`config.mk`:
```
export PLATFORM = asap7
export DESIGN_NAME = fifo_n_base_flat
export DESIGN_NICKNAME = d
export VERILOG_FILES = /design/src/rtl/fifo_n_base_if.sv /design/src/rtl/fifo_n_base.sv /design/src/flat_wrapper.sv
export SDC_FILE = /design/constraint.sdc
export NUM_CORES = 1
export LEC_CHECK = 0
export BUFFER_PORTS_ARGS = -buffer_cell BUFx2_ASAP7_75t_R
export CAP_MARGIN = 5
export CORE_UTILIZATION = 36
export CORNER = TC
export CTS_CLUSTER_DIAMETER = 50
export DETAILED_ROUTE_END_ITERATION = 12
export GPL_ROUTABILITY_DRIVEN = 0
export GPL_TIMING_DRIVEN = 0
export SLEW_MARGIN = 20
export SYNTH_ARGS = -nofsm -noshare
export SYNTH_HDL_FRONTEND = slang
export SYNTH_SLANG_ARGS = --single-unit
```
`constraint.sdc`:
```
# times in ps, capacitances in fF
create_clock -name CLK -period 420 [get_ports CLK]
set_input_delay 126 -clock CLK [delete_from_list [all_inputs] [get_ports CLK]]
set_output_delay 126 -clock CLK [all_outputs]
set_load 10 [all_outputs]
```
`src/rtl/fifo_n_base_if.sv`:
```
// Method-level handshake bundle for fifo_n_base: enq/deq/first/clear methods
// plus occupancy status. The producer/consumer side uses master, the FIFO uses slave.
interface fifo_n_base_if #(
  parameter int unsigned width = 32,
  parameter int unsigned depth = 4
);
  localparam int unsigned cw = $clog2(depth + 1);

  logic             in_enq__ENA;
  logic [width-1:0] in_enq_v;
  logic             in_enq__RDY;
  logic             out_deq__ENA;
  logic             out_deq__RDY;
  logic [width-1:0] out_first;
  logic             out_first__RDY;
  logic             clear__ENA;
  logic             clear__RDY;
  logic [cw-1:0]    count;
  logic             almost_full;
  logic             almost_empty;

  modport master (
    output in_enq__ENA, in_enq_v, out_deq__ENA, clear__ENA,
    input  in_enq__RDY, out_deq__RDY, out_first, out_first__RDY,
           clear__RDY, count, almost_full, almost_empty
  );

  modport slave (
    input  in_enq__ENA, in_enq_v, out_deq__ENA, clear__ENA,
    output in_enq__RDY, out_deq__RDY, out_first, out_first__RDY,
           clear__RDY, count, almost_full, almost_empty
  );
endinterface

```
`src/rtl/fifo_n_base.sv`:
```
// DEPTH-entry circular buffer with enq/deq/first/clear methods, occupancy count
// and almost-full/almost-empty flags. All ready signals depend only on the count
// register, so there is no combinational path from any ENA to any RDY.
module fifo_n_base #(
  parameter int unsigned width      = 32,
  parameter int unsigned depth      = 4,
  parameter int unsigned afull_lvl  = 3,
  parameter int unsigned aempty_lvl = 1
) (
  input logic          CLK,
  input logic          nRST,
  fifo_n_base_if.slave bus
);
  localparam int unsigned cw = $clog2(depth + 1);
  localparam int unsigned pw = $clog2(depth);

  localparam logic [cw-1:0] full_cnt   = cw'(depth);
  localparam logic [cw-1:0] afull_cnt  = cw'(afull_lvl);
  localparam logic [cw-1:0] aempty_cnt = cw'(aempty_lvl);
  localparam logic [pw-1:0] last_ptr   = pw'(depth - 1);

  logic [width-1:0] storage [depth];
  logic [pw-1:0]    wr_ptr;
  logic [pw-1:0]    rd_ptr;
  logic [cw-1:0]    count;
  logic             not_full;
  logic             not_empty;
  logic             do_enq;
  logic             do_deq;
  logic [pw-1:0]    wr_next;
  logic [pw-1:0]    rd_next;

  // Handshake qualification and pointer advance (explicit wrap for any depth)
  always_comb begin
    not_full  = (count != full_cnt);
    not_empty = (count != '0);
    do_enq    = bus.in_enq__ENA && not_full;
    do_deq    = bus.out_deq__ENA && not_empty;
    wr_next   = (wr_ptr == last_ptr) ? '0 : wr_ptr + 1'b1;
    rd_next   = (rd_ptr == last_ptr) ? '0 : rd_ptr + 1'b1;
  end

  // Storage, pointers and occupancy; clear wins over enq/deq and leaves data intact
  always_ff @(posedge CLK or negedge nRST) begin
    if (!nRST) begin
      storage <= '{default: '0};
      wr_ptr  <= '0;
      rd_ptr  <= '0;
      count   <= '0;
    end else if (bus.clear__ENA) begin
      wr_ptr <= '0;
      rd_ptr <= '0;
      count  <= '0;
    end else begin
      if (do_enq) begin
        storage[wr_ptr] <= bus.in_enq_v;
        wr_ptr          <= wr_next;
      end
      if (do_deq) begin
        rd_ptr <= rd_next;
      end
      case ({do_enq, do_deq})
        2'b10:   count <= count + 1'b1;
        2'b01:   count <= count - 1'b1;
        default: count <= count;
      endcase
    end
  end

  // Status outputs, all derived from registered state
  always_comb begin
    bus.in_enq__RDY    = not_full;
    bus.out_deq__RDY   = not_empty;
    bus.out_first__RDY = not_empty;
    bus.out_first      = storage[rd_ptr];
    bus.clear__RDY     = 1'b1;
    bus.count          = count;
    bus.almost_full    = (count >= afull_cnt);
    bus.almost_empty   = (count <= aempty_cnt);
  end
endmodule
```
`src/flat_wrapper.sv`:
```
// flat-port wrapper written by rule: the top's interface ports become plain ports
module fifo_n_base_flat 
#(
  parameter int unsigned width      = 32,
  parameter int unsigned depth      = 4,
  parameter int unsigned afull_lvl  = 3,
  parameter int unsigned aempty_lvl = 1
)
  (CLK, nRST, bus_in_enq__ENA, bus_in_enq_v, bus_out_deq__ENA, bus_clear__ENA, bus_in_enq__RDY, bus_out_deq__RDY, bus_out_first, bus_out_first__RDY, bus_clear__RDY, bus_count, bus_almost_full, bus_almost_empty);
  fifo_n_base_if #(.width(width), .depth(depth)) bus_i ();
  input logic CLK;
  input logic nRST;
  input wire logic [$bits(bus_i.in_enq__ENA)-1:0] bus_in_enq__ENA;
  input wire logic [$bits(bus_i.in_enq_v)-1:0] bus_in_enq_v;
  input wire logic [$bits(bus_i.out_deq__ENA)-1:0] bus_out_deq__ENA;
  input wire logic [$bits(bus_i.clear__ENA)-1:0] bus_clear__ENA;
  output wire logic [$bits(bus_i.in_enq__RDY)-1:0] bus_in_enq__RDY;
  output wire logic [$bits(bus_i.out_deq__RDY)-1:0] bus_out_deq__RDY;
  output wire logic [$bits(bus_i.out_first)-1:0] bus_out_first;
  output wire logic [$bits(bus_i.out_first__RDY)-1:0] bus_out_first__RDY;
  output wire logic [$bits(bus_i.clear__RDY)-1:0] bus_clear__RDY;
  output wire logic [$bits(bus_i.count)-1:0] bus_count;
  output wire logic [$bits(bus_i.almost_full)-1:0] bus_almost_full;
  output wire logic [$bits(bus_i.almost_empty)-1:0] bus_almost_empty;
  assign bus_i.in_enq__ENA = bus_in_enq__ENA;
  assign bus_i.in_enq_v = bus_in_enq_v;
  assign bus_i.out_deq__ENA = bus_out_deq__ENA;
  assign bus_i.clear__ENA = bus_clear__ENA;
  assign bus_in_enq__RDY = bus_i.in_enq__RDY;
  assign bus_out_deq__RDY = bus_i.out_deq__RDY;
  assign bus_out_first = bus_i.out_first;
  assign bus_out_first__RDY = bus_i.out_first__RDY;
  assign bus_clear__RDY = bus_i.clear__RDY;
  assign bus_count = bus_i.count;
  assign bus_almost_full = bus_i.almost_full;
  assign bus_almost_empty = bus_i.almost_empty;
  fifo_n_base #(.width(width), .depth(depth), .afull_lvl(afull_lvl), .aempty_lvl(aempty_lvl)) u_core (.CLK(CLK), .nRST(nRST), .bus(bus_i));
endmodule
```
==> key figures, run 1 <==
Worst setup path
  – Crit path DAT: 312 ps
  – Critical Path RT: 294 ps
  – CP startpoint kind: register
  – Worst Path Class, Setup: register to output pin
  – Critical path fanouts, max: 5
  – Worst Setup End Kind: output pin

Clock tree
  – Root Driver: BUFx4
  – CTS Buf Count: 17
  – Clk Latency, worst-skew pair: 86 ps
  – Clock tree buffer depth: 2
  – CTS sink cnt: 135
  – TritonCTS clock tree: done
  – Clock Pin Slew Worst Setup and Hold Paths: 15 ps
  – Hold buffers post-CTS: 0
  – H-tree depth: 4

Logic synthesis
  – Cell Area, Synth: 108 um^2
  – Register area share after synthesis: 47.2%
  – Post-synthesis register bit count: 135
  – Mean post-synth cell area: 0.135 um^2
  – Top-count cell post-synth: AO21x1
  – Fraction of registers with async set/reset: 100%
  – Yosys cell types: 30
  – Post-synthesis xor/xnor area fraction: 0.444%
  – Cells after Synth: 801
  – Simple-Gate Fraction of Synth Area: 19.3%
  – Top post-synthesis cells by area: DFFASRHQNx1 47%, AO21x1 12%, AND4x1 8.5%, INVx1 5.5%, AO21x2 3.8%
  – Post-synthesis compound-gate area fraction: 20.7%
  – Area share of fa/ha/maj cells after synthesis: 0%
  – Largest family of logic cells by synthesized area: compound AO/OA/AOI/OAI gates
  – Commonest cells post-synth: 154 x AO21x1, 136 x INVx1, 135 x DFFASRHQNx1
  – Post-synth top area share: 47.2%
  – Area leader, netlist: DFFASRHQNx1
  – Synth Flop Type: DFFASRHQNx1
  – Ys Warns: 1

Status
  – Outcome: finished with violations
  – Violated checks: negative setup slack

Drt
  – Wirelength per Cell: 2.40 um
  – Routed vias/inst: ~7.1
  – Final ANT Viol Nets: 0
  – Initial DRT Pass Iterations: 4
  – DR iter-0 viols: 280
  – DR vias: roughly 8400
  – Routed WL: 2830 um
  – Drt drc: 0

Die
  – Core area: 294 um^2
  – I/O pin count: 78
  – Die W: between 15 and 20 um
  – Starting Density: 36.9%
  – Row count: 63
  – Die area: 375 um^2
  – Die Y: 19.4 um

Finish
  – Diodes inserted: 0
  – Sequential Area: between 50 and 60 um^2
  – Post-layout util: 45.6%
  – Fillers: 1567
  – Final net count: between 1000 and 1500
  – Ratio of cells with drive above 1 in the final layout: 27.5%
  – Filler-free cell count of the finished design: 1179
  – Multi-input gate area in the final layout: roughly 44 um^2
  – Area growth syn-to-layout: 23.5%

Timing
  – Post-route setup slack: -18.1 ps
  – RSZ-0062 raised after global routing: yes
  – Worst-margin pin slew: 107 ps
  – Final setup viols: 32
  – Slew Limit Fails: 0
  – Final-report hold violation count: 0
  – Fmax: 2280 MHz
  – Crit path time final: 438 ps
  – Slew margin rel.: 66.5%
  – Final worst path period share: 104%
  – Fin Clk Skew: 6.08 ps

Power
  – P_leak: 105 nW
  – VDD IR max: 3.11 mV
  – Overall power: 1.36 mW
  – Power Dens Cells: between 10000 and 15000 mW/mm^2

Placement
  – Cell total after placement: 1140
  – IO buf count: 76
  – Detailed placement HPWL: 1880 um

Worst hold path
  – Worst hold path class: input pin to async pin

Global routing
  – Largest net degree at the start of global routing: between 50 and 60
  – Total global routing overflow: 0
  – Total GRT Usage: 9.34%
  – Vias in the first global route: roughly 7400
  – First-pass GRT wire length: 4200 um

Flow run
  – Max_cap viols: 0
## state kept, by name, summed over array words and instances (netlist names)
register	flops
u_core.bus.count	3
u_core.rd_ptr	2
u_core.storage	128
u_core.wr_ptr	2
## per-layer routing
layer  GRT usage [%]  wire length, um  vias to the layer above
M7                 0                0                        -
M6                 0                0                        0
M5              1.88               52                        0
M4              2.40              261                       63
M3              18.6             1390                      558
M2              22.8             1130                     4734
M1                 -                -                     3050
## per-stage QoR
stage	TNS (ps)	worst slack, ps	hold WS (ps)	cell area (um^2)
4_1_cts	-593	-20.8	50.7	134
3_5_place_dp	0	24.4	69.8	124
2_1_floorplan	0	57.7	68.0	114
3_3_place_gp	0	28.2	69.4	124
6_report	-507	-18.1	47.1	134
5_1_grt	-894	-29.8	43.8	134
## path summary, 6_finish.rpt
| path | startpoint | to | slack, ps | cells past startpoint |
|---|---|---|---|---|
| max in group asynchronous | nRST | u_core.storage[104]$_DFFE_PN0P_ | 228 | 3 |
| setup / recovery | u_core.rd_ptr[0]$_DFFE_PN0P_ | bus_out_first[13] | -18 | 7 |
| setup reg to reg | u_core.wr_ptr[0]$_DFFE_PN0P_ | u_core.storage[93]$_DFFE_PN0P_ | 108 | 6 |
| hold / removal | nRST | u_core.storage[93]$_DFFE_PN0P_ | 47 | 1 |
| min in group CLK | bus_clear__ENA | u_core.bus.count[1]$_DFFE_PN0P_ | 57 | 2 |
| hold reg to reg | u_core.storage[20]$_DFFE_PN0P_ | u_core.storage[20]$_DFFE_PN0P_ | 70 | 2 |
## worst max-delay path: stages, from the launching register on
cell,delay [ps]
DFFASRHQNx1,60
BUFx3,26
BUFx6f,23
BUFx12f,19
NAND2x1,8
OA211x2,37
AO21x1,27
BUFx6f,25
## power by group
group / total (mW) / switching, mW / internal (mW) / leakage (nW)
registers: 0.505 / 0.0561 / 0.449 / 21.9
logic: 0.500 / 0.277 / 0.223 / 76.9
clock network: 0.355 / 0.164 / 0.190 / 6.48
total: 1.36 / 0.497 / 0.863 / 105
## cells by family after synthesis
kind of cell           after synthesis
AO/OA/AOI/OAI                      236
XOR/XNOR                             3
buffers and inverters              213
flip-flops                         135
other                                1
AND/OR/NAND/NOR                    213
## layout make-up
class / instances / share of cell area, %
plain buffers: 75 / 6.60
clock buffers: 19 / 2.72
clock inverters: 11 / 0.697
inverters: 138 / 4.54
multi-input cells: 452 / 32.7
flip-flops and latches: 135 / 38.2
well taps: 126 / 2.74
tie cells: 136 / 4.44
repair buffers: 87 / 7.30
## cells in the final DEF, fill, tap and decap left out, drive strengths merged
master | Yosys | layout
OA211 | 35 | 35
AOI22 | 1 | 1
OR2 | 1 | 1
BUF | 75 | 181
NAND2 | 35 | 35
AO21 | 194 | 194
AND4 | 96 | 96
INV | 138 | 149
AOI21 | 2 | 2
XNOR2 | 2 | 2
NAND3 | 3 | 3
OA21 | 1 | 1
DFFASRHQN | 135 | 135
OAI21 | 3 | 3
XOR2 | 1 | 1
AND3 | 37 | 37
OR3 | 4 | 4
NOR2 | 33 | 33
TIEHI | 1 | 136
AND2 | 4 | 4
## repair_timing
action,4_1_cts,5_1_grt
gates cloned,3,1
endpoints found under the setup margin,33,33
resized for setup,145,4
setup buffers,5,0
No activity file was read; power rests on OpenSTA's default activity.
==> run 2, diff against run 1 <==
Settings changed: CELL_PAD_IN_SITES_DETAIL_PLACEMENT from default to 0, CELL_PAD_IN_SITES_GLOBAL_PLACEMENT from default to 1, PLACE_DENSITY_LB_ADDON from default to 0.1.
==> run 2 against run 1 <==
Effect of this change: the run still ends with negative setup slack unresolved; non-clock buffer count is 4 lower; register-to-register slack lost 3 ps; clock skew is 0.63 ps lower; core utilization is 0.11 points lower; via count decreased by 0.75%; critical path depth down 1; largest cell class unchanged.
==> key figures, run 2 (synthesis gave the netlist of run 1 again) <==
Global routing
  – Total GRT Usage: 10.0% (+0.67 points)
  – First-pass GRT wire length: 4480 um (+6.8%)
  – Largest net degree at the start of global routing: 50 (-5.7%)
  – Vias in the first global route: 7593 (+2.5%)
  – Total global routing overflow: 0 (unchanged)

Finish
  – Biggest regs: u_core.storage (128), u_core.bus.count (3)
  – Finished Cell Area: 134 um^2 (-0.25%)
  – Post-layout util: 45.4% (-0.11 points)
  – Most common cell after layout, fill and taps aside: AO21x1
  – Reg with most FFs: u_core.storage
  – Diodes inserted: 0 (unchanged)
  – Area growth syn-to-layout: 23.2%
  – Final net count: 1075 (-0.37%)
  – Ratio of cells with drive above 1 in the final layout: 27.7% (+0.13 points)
  – Max reg flops: 128 (unchanged)
  – Most frequent cells in the layout: 154 x AO21x1, 136 x TIEHIx1, 135 x INVx1, 135 x DFFASRHQNx1, 90 x AND4x1

Power
  – Power Dens Cells: 10300 mW/mm^2 (+1.3%)
  – VDD IR max: 3.25 mV (+4.5%)
  – P_leak: 104 nW (-0.88%)

Clock tree
  – CTS sink cnt: 135 (unchanged)
  – Root Driver: BUFx4
  – CTS Buf Count: 17 (unchanged)
  – Clock Pin Slew Worst Setup and Hold Paths: 15 ps (about the same)
  – Hold buffers post-CTS: 0 (unchanged)
  – H-tree depth: 4 (unchanged)
  – TritonCTS clock tree: done
  – Clock tree buffer depth: 2 (unchanged)
  – Clk Latency, worst-skew pair: 85 ps (about the same)

Drt
  – Final ANT Viol Nets: 0 (unchanged)
  – Routed WL: 3000 um (+5.9%)
  – DR iter-0 viols: 189 (-33%)
  – DR vias: 8342 (-0.75%)
  – Routed vias/inst: 7.11 (-0.33%)
  – Initial DRT Pass Iterations: 4 (unchanged)
  – Drt drc: 0 (unchanged)
  – Wirelength per Cell: 2.56 um (+6.3%)

Timing
  – RSZ-0062 raised after global routing: yes
  – Worst-margin pin slew: 117 ps (+10.1 ps)
  – Setup_tns: -475 ps (+32.7 ps)
  – Final setup viols: 32 (unchanged)
  – Slew margin rel.: 63.3% (-3.2 points)
  – Final-report hold violation count: 0 (unchanged)
  – Final worst path period share: 104% (about the same)
  – Crit path time final: 438 ps (+0.344 ps)
  – Fin Clk Skew: 5.45 ps (-0.627 ps)
  – Slew Limit Fails: 0 (unchanged)
  – Fmax: 2280 MHz (about the same)
  – Post-route setup slack: -18.4 ps (-0.344 ps)

Placement
  – Detailed placement HPWL: 2000 um (+6.0%)
  – IO buf count: 76 (unchanged)
  – Area after DPL: 124 um^2 (unchanged)

Flow run
  – Max_cap viols: 0 (unchanged)

Worst setup path
  – Slowest Stage Delay on Critical Path: 63 ps (+3 ps)
  – Most used cell, CP: BUFx3
  – Crit-path slowest cell: DFFASRHQNx1
  – Critical Path RT: 294 ps (about the same)
  – Worst path cell trace: BUFx6f > BUFx3 > NAND2x1 > OA211x2 > AO21x1 > BUFx3
  – Worst Setup End Kind: output pin
  – Worst Path Class, Setup: register to output pin
  – Critical path fanouts, max: 10 (+5)
  – Crit path DAT: 312 ps (about the same)
  – CP startpoint kind: register

Die
  – I/O pin count: 78 (unchanged)
  – Die W: 19.4 um (unchanged)
  – Die area: 375 um^2 (unchanged)
  – Row count: 63 (unchanged)
  – Die Y: 19.4 um (unchanged)
  – Core area: 294 um^2 (unchanged)
  – Starting Density: 36.9% (unchanged)

Worst hold path
  – Worst hold path class: input pin to async pin

Status
  – Outcome: finished with violations
  – Violated checks: negative setup slack
-- run 2: cell count changes in the layout (fill, tap and decap cells not counted), sizes merged --
cell  previous run  this run
INV            149       144
-- run 2: final timing paths --
check | start | end | slack (ps) | cells past startpoint
hold / removal | nRST | u_core.storage[89]$_DFFE_PN0P_ | 50 | 1
max in group asynchronous | nRST | u_core.storage[78]$_DFFE_PN0P_ | 269 | 2
setup / recovery | u_core.rd_ptr[0]$_DFFE_PN0P_ | bus_out_first[14] | -18 | 6
min in group CLK | bus_clear__ENA | u_core.bus.count[1]$_DFFE_PN0P_ | 57 | 2
setup reg to reg | u_core.wr_ptr[0]$_DFFE_PN0P_ | u_core.storage[66]$_DFFE_PN0P_ | 106 | 6
hold reg to reg | u_core.storage[13]$_DFFE_PN0P_ | u_core.storage[13]$_DFFE_PN0P_ | 70 | 2
-- run 2: cell type report --
class	instances	area (um^2)
fillers	1644	160
flip-flops and latches	135	51.2
multi-input cells	452	44.1
repair buffers	83	8.95
plain buffers	75	8.76
inverters	138	6.09
tie cells	136	5.95
clock buffers	23	4.40
well taps	126	3.67
clock inverters	6	0.481
-- run 2: worst max-delay path: cells and delay by family, from the launching register on --
family                 cells  cell delay [ps]
AO/OA/AOI/OAI              2               61
AND/OR/NAND/NOR            1               12
flip-flops                 1               63
buffers and inverters      3               88
-- run 2: per-stage QoR --
step	instances	hold slack [ps]	total power, mW	worst slack [ps]
2_1_floorplan	936	68.0	0.871	57.7
3_3_place_gp	1138	69.6	0.958	25.7
3_5_place_dp	1140	69.7	0.961	25.5
4_1_cts	1174	49.3	1.37	-21.6
5_1_grt	1174	46.8	1.42	-31.6
6_report	1174	50.0	1.37	-18.4
-- run 2: metal layers --
layer	track usage, %	share of wire, %	wire (um)
M3	19.7	48	1450
M2	24.4	42	1270
M6	0	0.033	1
M4	2.49	6.8	205
M7	0	0	0
M5	2.46	2.6	77
-- run 2: timing repair --
item,CTS,global route
pin swaps,0,4
endpoints found under the hold margin,0,0
cloned,2,0
resized for setup,115,13
setup endpoints to repair,33,32
setup buffers,3,0
-- run 2: where the power goes --
group / internal, mW / switching [mW]
Combinational: 0.216 / 0.276
Sequential: 0.449 / 0.0574
Clock: 0.220 / 0.155
==> run 3, diff against run 2 <==
Settings changed: REMOVE_ABC_BUFFERS from default to 1.
==> run 3 against run 2 <==
Effect of this change: the run still ends with negative setup slack unresolved; non-clock buffer count fell by 12; count of clock-buffer cells in the layout did not move; critical path depth rose by 3; fmax fell by 6.3%; core utilization rose by 0.61 points; design area rose by 1.4%; die area did not move; sequential cell count did not move; first-iteration DRC count rose by 8.5%; sequential share of layout area fell by 0.51 points; combinational power rose by 3%; highest routed layer is now M5.
==> key figures, run 3 (synthesis gave the netlist of run 1 again) <==
Status
  – Outcome: finished with violations
  – Violated checks: negative setup slack

Timing
  – RSZ-0062 raised after global routing: yes
  – Final-report hold violation count: 0 (unchanged)
  – Post-route setup slack: -47.9 ps (-29.5 ps)
  – Crit path time final: 468 ps (+29.5 ps)
  – Slew margin rel.: 47.3% (-16 points)
  – Fin Clk Skew: 6.14 ps (+0.682 ps)
  – Final setup viols: 31 (-3.1%)
  – Fmax: 2140 MHz (-6.3%)
  – Worst-margin pin slew: 169 ps (+51.2 ps)
  – Slew Limit Fails: 0 (unchanged)
  – Final worst path period share: 111% (+7.0 points)

Clock tree
  – TritonCTS clock tree: done
  – CTS sink cnt: 135 (unchanged)
  – Root Driver: BUFx4
  – H-tree depth: 4 (unchanged)
  – Clock tree buffer depth: 2 (unchanged)
  – Clk Latency, worst-skew pair: 85 ps (about the same)
  – CTS Buf Count: 17 (unchanged)
  – Clock Pin Slew Worst Setup and Hold Paths: 16 ps (about the same)

Placement
  – IO buf count: 76 (unchanged)
  – Setup WS pre-CTS: -93.0 ps (-119 ps)
  – Cell total after placement: 1096 (-3.9%)
  – Detailed placement HPWL: 1590 um (-20%)

Power
  – VDD IR max: 2.84 mV (-12%)
  – Sequential group share of total power: 36.4% (-0.5 points)
  – Logic pwr share: 36.2% (+0.4 points)
  – Internal power: 0.895 mW (+1.1%)
  – Switching Share: 35.6% (+0.062 points)
  – Power Dens Cells: 10300 mW/mm^2 (-0.12%)
  – Psw: 0.495 mW (+1.4%)
  – Clock power frac: 27.4% (about the same)
  – P_leak: 110 nW (+5.9%)

Global routing
  – Routing usage on M3: 18.9% (-0.80 points)
  – Vias in the first global route: 7523 (-0.92%)
  – Total GRT Usage: 9.12% (-0.89 points)
  – Total global routing overflow: 0 (unchanged)
  – Largest net degree at the start of global routing: 53 (+6.0%)
  – First-pass GRT wire length: 4160 um (-7.2%)
  – M4 usage: 1.99% (-0.50 points)
  – M2 Track Usage GR: 21.3% (-3.1 points)
  – Busiest grt layer: M2

Finish
  – Biggest regs: u_core.storage (128), u_core.bus.count (3)
  – Most frequent cells in the layout: 154 x AO21x1, 136 x TIEHIx1, 135 x DFFASRHQNx1, 134 x INVx1, 90 x AND4x1
  – Diodes inserted: 0 (unchanged)
  – Most common cell after layout, fill and taps aside: AO21x1
  – Reg with most FFs: u_core.storage
  – Ratio of cells with drive above 1 in the final layout: 26.9% (-0.77 points)
  – Area growth syn-to-layout: 24.8%
  – Post-layout util: 46.1% (+0.61 points)
  – Final net count: 1065 (-0.93%)
  – Max reg flops: 128 (unchanged)
  – Filler-free cell count of the finished design: 1167 (-0.60%)
  – Fillers: 1646 (+0.12%)

Die
  – Die W: 19.4 um (unchanged)
  – Starting Density: 36.9% (unchanged)
  – Die area: 375 um^2 (unchanged)
  – Row count: 63 (unchanged)
  – Die Y: 19.4 um (unchanged)
  – I/O pin count: 78 (unchanged)
  – Core area: 294 um^2 (unchanged)

Drt
  – Wl on M2: 1100 um (-14%)
  – Wirelength per Cell: 2.38 um (-6.9%)
  – Routed wl M3: 1410 um (-2.5%)
  – M4 Wirelength: 205 um (unchanged)
  – Routed WL: 2780 um (-7.5%)
  – Final ANT Viol Nets: 0 (unchanged)
  – DR vias: 8158 (-2.2%)
  – Drt drc: 0 (unchanged)
  – Initial DRT Pass Iterations: 4 (unchanged)
  – Routed vias/inst: 6.99 (-1.6%)
  – DR iter-0 viols: 205 (+8.5%)

Worst hold path
  – Worst hold path class: input pin to async pin

Worst setup path
  – R2R Setup Slk: 12 ps (-93 ps)
  – Cell family with most CP delay: buffers and inverters
  – Worst r2r src: u_core.wr_ptr[0]$_DFFE_PN0P_
  – Launch point of the worst path: u_core.rd_ptr[0]$_DFFE_PN0P_
  – Worst Setup End Kind: output pin
  – Critical Path RT: 294 ps (about the same)
  – Crit path DAT: 342 ps (+29 ps)
  – Worst Path Buf+Inv: 6 (+3)
  – Slowest Stage Delay on Critical Path: 64 ps (+2 ps)
  – Worst Path Class, Setup: register to output pin
  – RR Endpoint: u_core.storage[91]$_DFFE_PN0P_
  – CP startpoint kind: register
  – Crit-path slowest cell: DFFASRHQNx1
  – Register-to-Register Path Depth: 6 (unchanged)
  – Critical path fanouts, max: 8 (-2)
  – Most used cell, CP: BUFx12f
  – Worst path cell trace: BUFx6f > BUFx12f > BUFx12f > BUFx12f > BUFx12f > NAND2x2 > OA211x2 > AO21x1 > BUFx6f

Flow run
  – Max_cap viols: 0 (unchanged)
run 3: metal layers:
| layer | share of wire (%) | up-vias |
|---|---|---|
| M2 | 39 | 4666 |
| M6 | 0 | 0 |
| M1 | - | 3027 |
| M3 | 51 | 409 |
| M7 | 0 | - |
| M4 | 7.4 | 56 |
| M5 | 2.4 | 0 |
run 3: how the worst max path moves through the flow:
| stage | to | slack (ps) | cells after the start |
|---|---|---|---|
| final | bus_out_first[16] | -48 | 9 |
| after global routing | bus_out_first[13] | -60 | 9 |
| after CTS | bus_out_first[16] | -49 | 9 |
| after detailed placement | u_core.storage[67]$_DFFE_PN0P_ | -93 | 6 |
| after global placement | bus_out_first[6] | -471 | 4 |
| after floorplan | bus_out_first[0] | -331 | 3 |
run 3: per-stage QoR:
stage	hold WS (ps)	setup TNS, ps	total power [mW]	area [um^2]
global route	38.7	-1426	1.43	135
finish	43.1	-1033	1.39	135
detailed placement	69.6	-6309	0.957	123
floorplan	68.0	-25638	0.860	107
CTS	47.3	-1124	1.38	133
global placement	69.5	-60708	0.946	116
run 3: power by group through the flow:
stage          Combinational [mW]  Sequential, mW  Clock (mW)
2_1_floorplan               0.337           0.522           0
3_3_place_gp                0.412           0.534           0
3_5_place_dp                0.443           0.514           0
4_1_cts                     0.493           0.507       0.383
5_1_grt                     0.527           0.512       0.394
6_report                    0.504           0.506       0.381
run 3: timing repair:
action,in CTS,in global routing
cloned,5,2
gates resized for setup,111,25
endpoints found under the hold margin,0,0
setup endpoints to repair,65,46
setup buffers,16,18
hold buffers,0,0
pin swaps,2,0
run 3: final cells by class:
type | instances | area, um^2 | share of cell area [%]
clock buffer | 23 | 4.27 | 3.16
multi-input combinational | 454 | 44.1 | 32.6
tap | 126 | 3.67 | 2.71
timing repair buffer | 146 | 19.1 | 14.1
sequential | 135 | 51.2 | 37.8
clock inverter | 9 | 0.787 | 0.582
inverter | 138 | 6.25 | 4.62
tie | 136 | 5.95 | 4.39
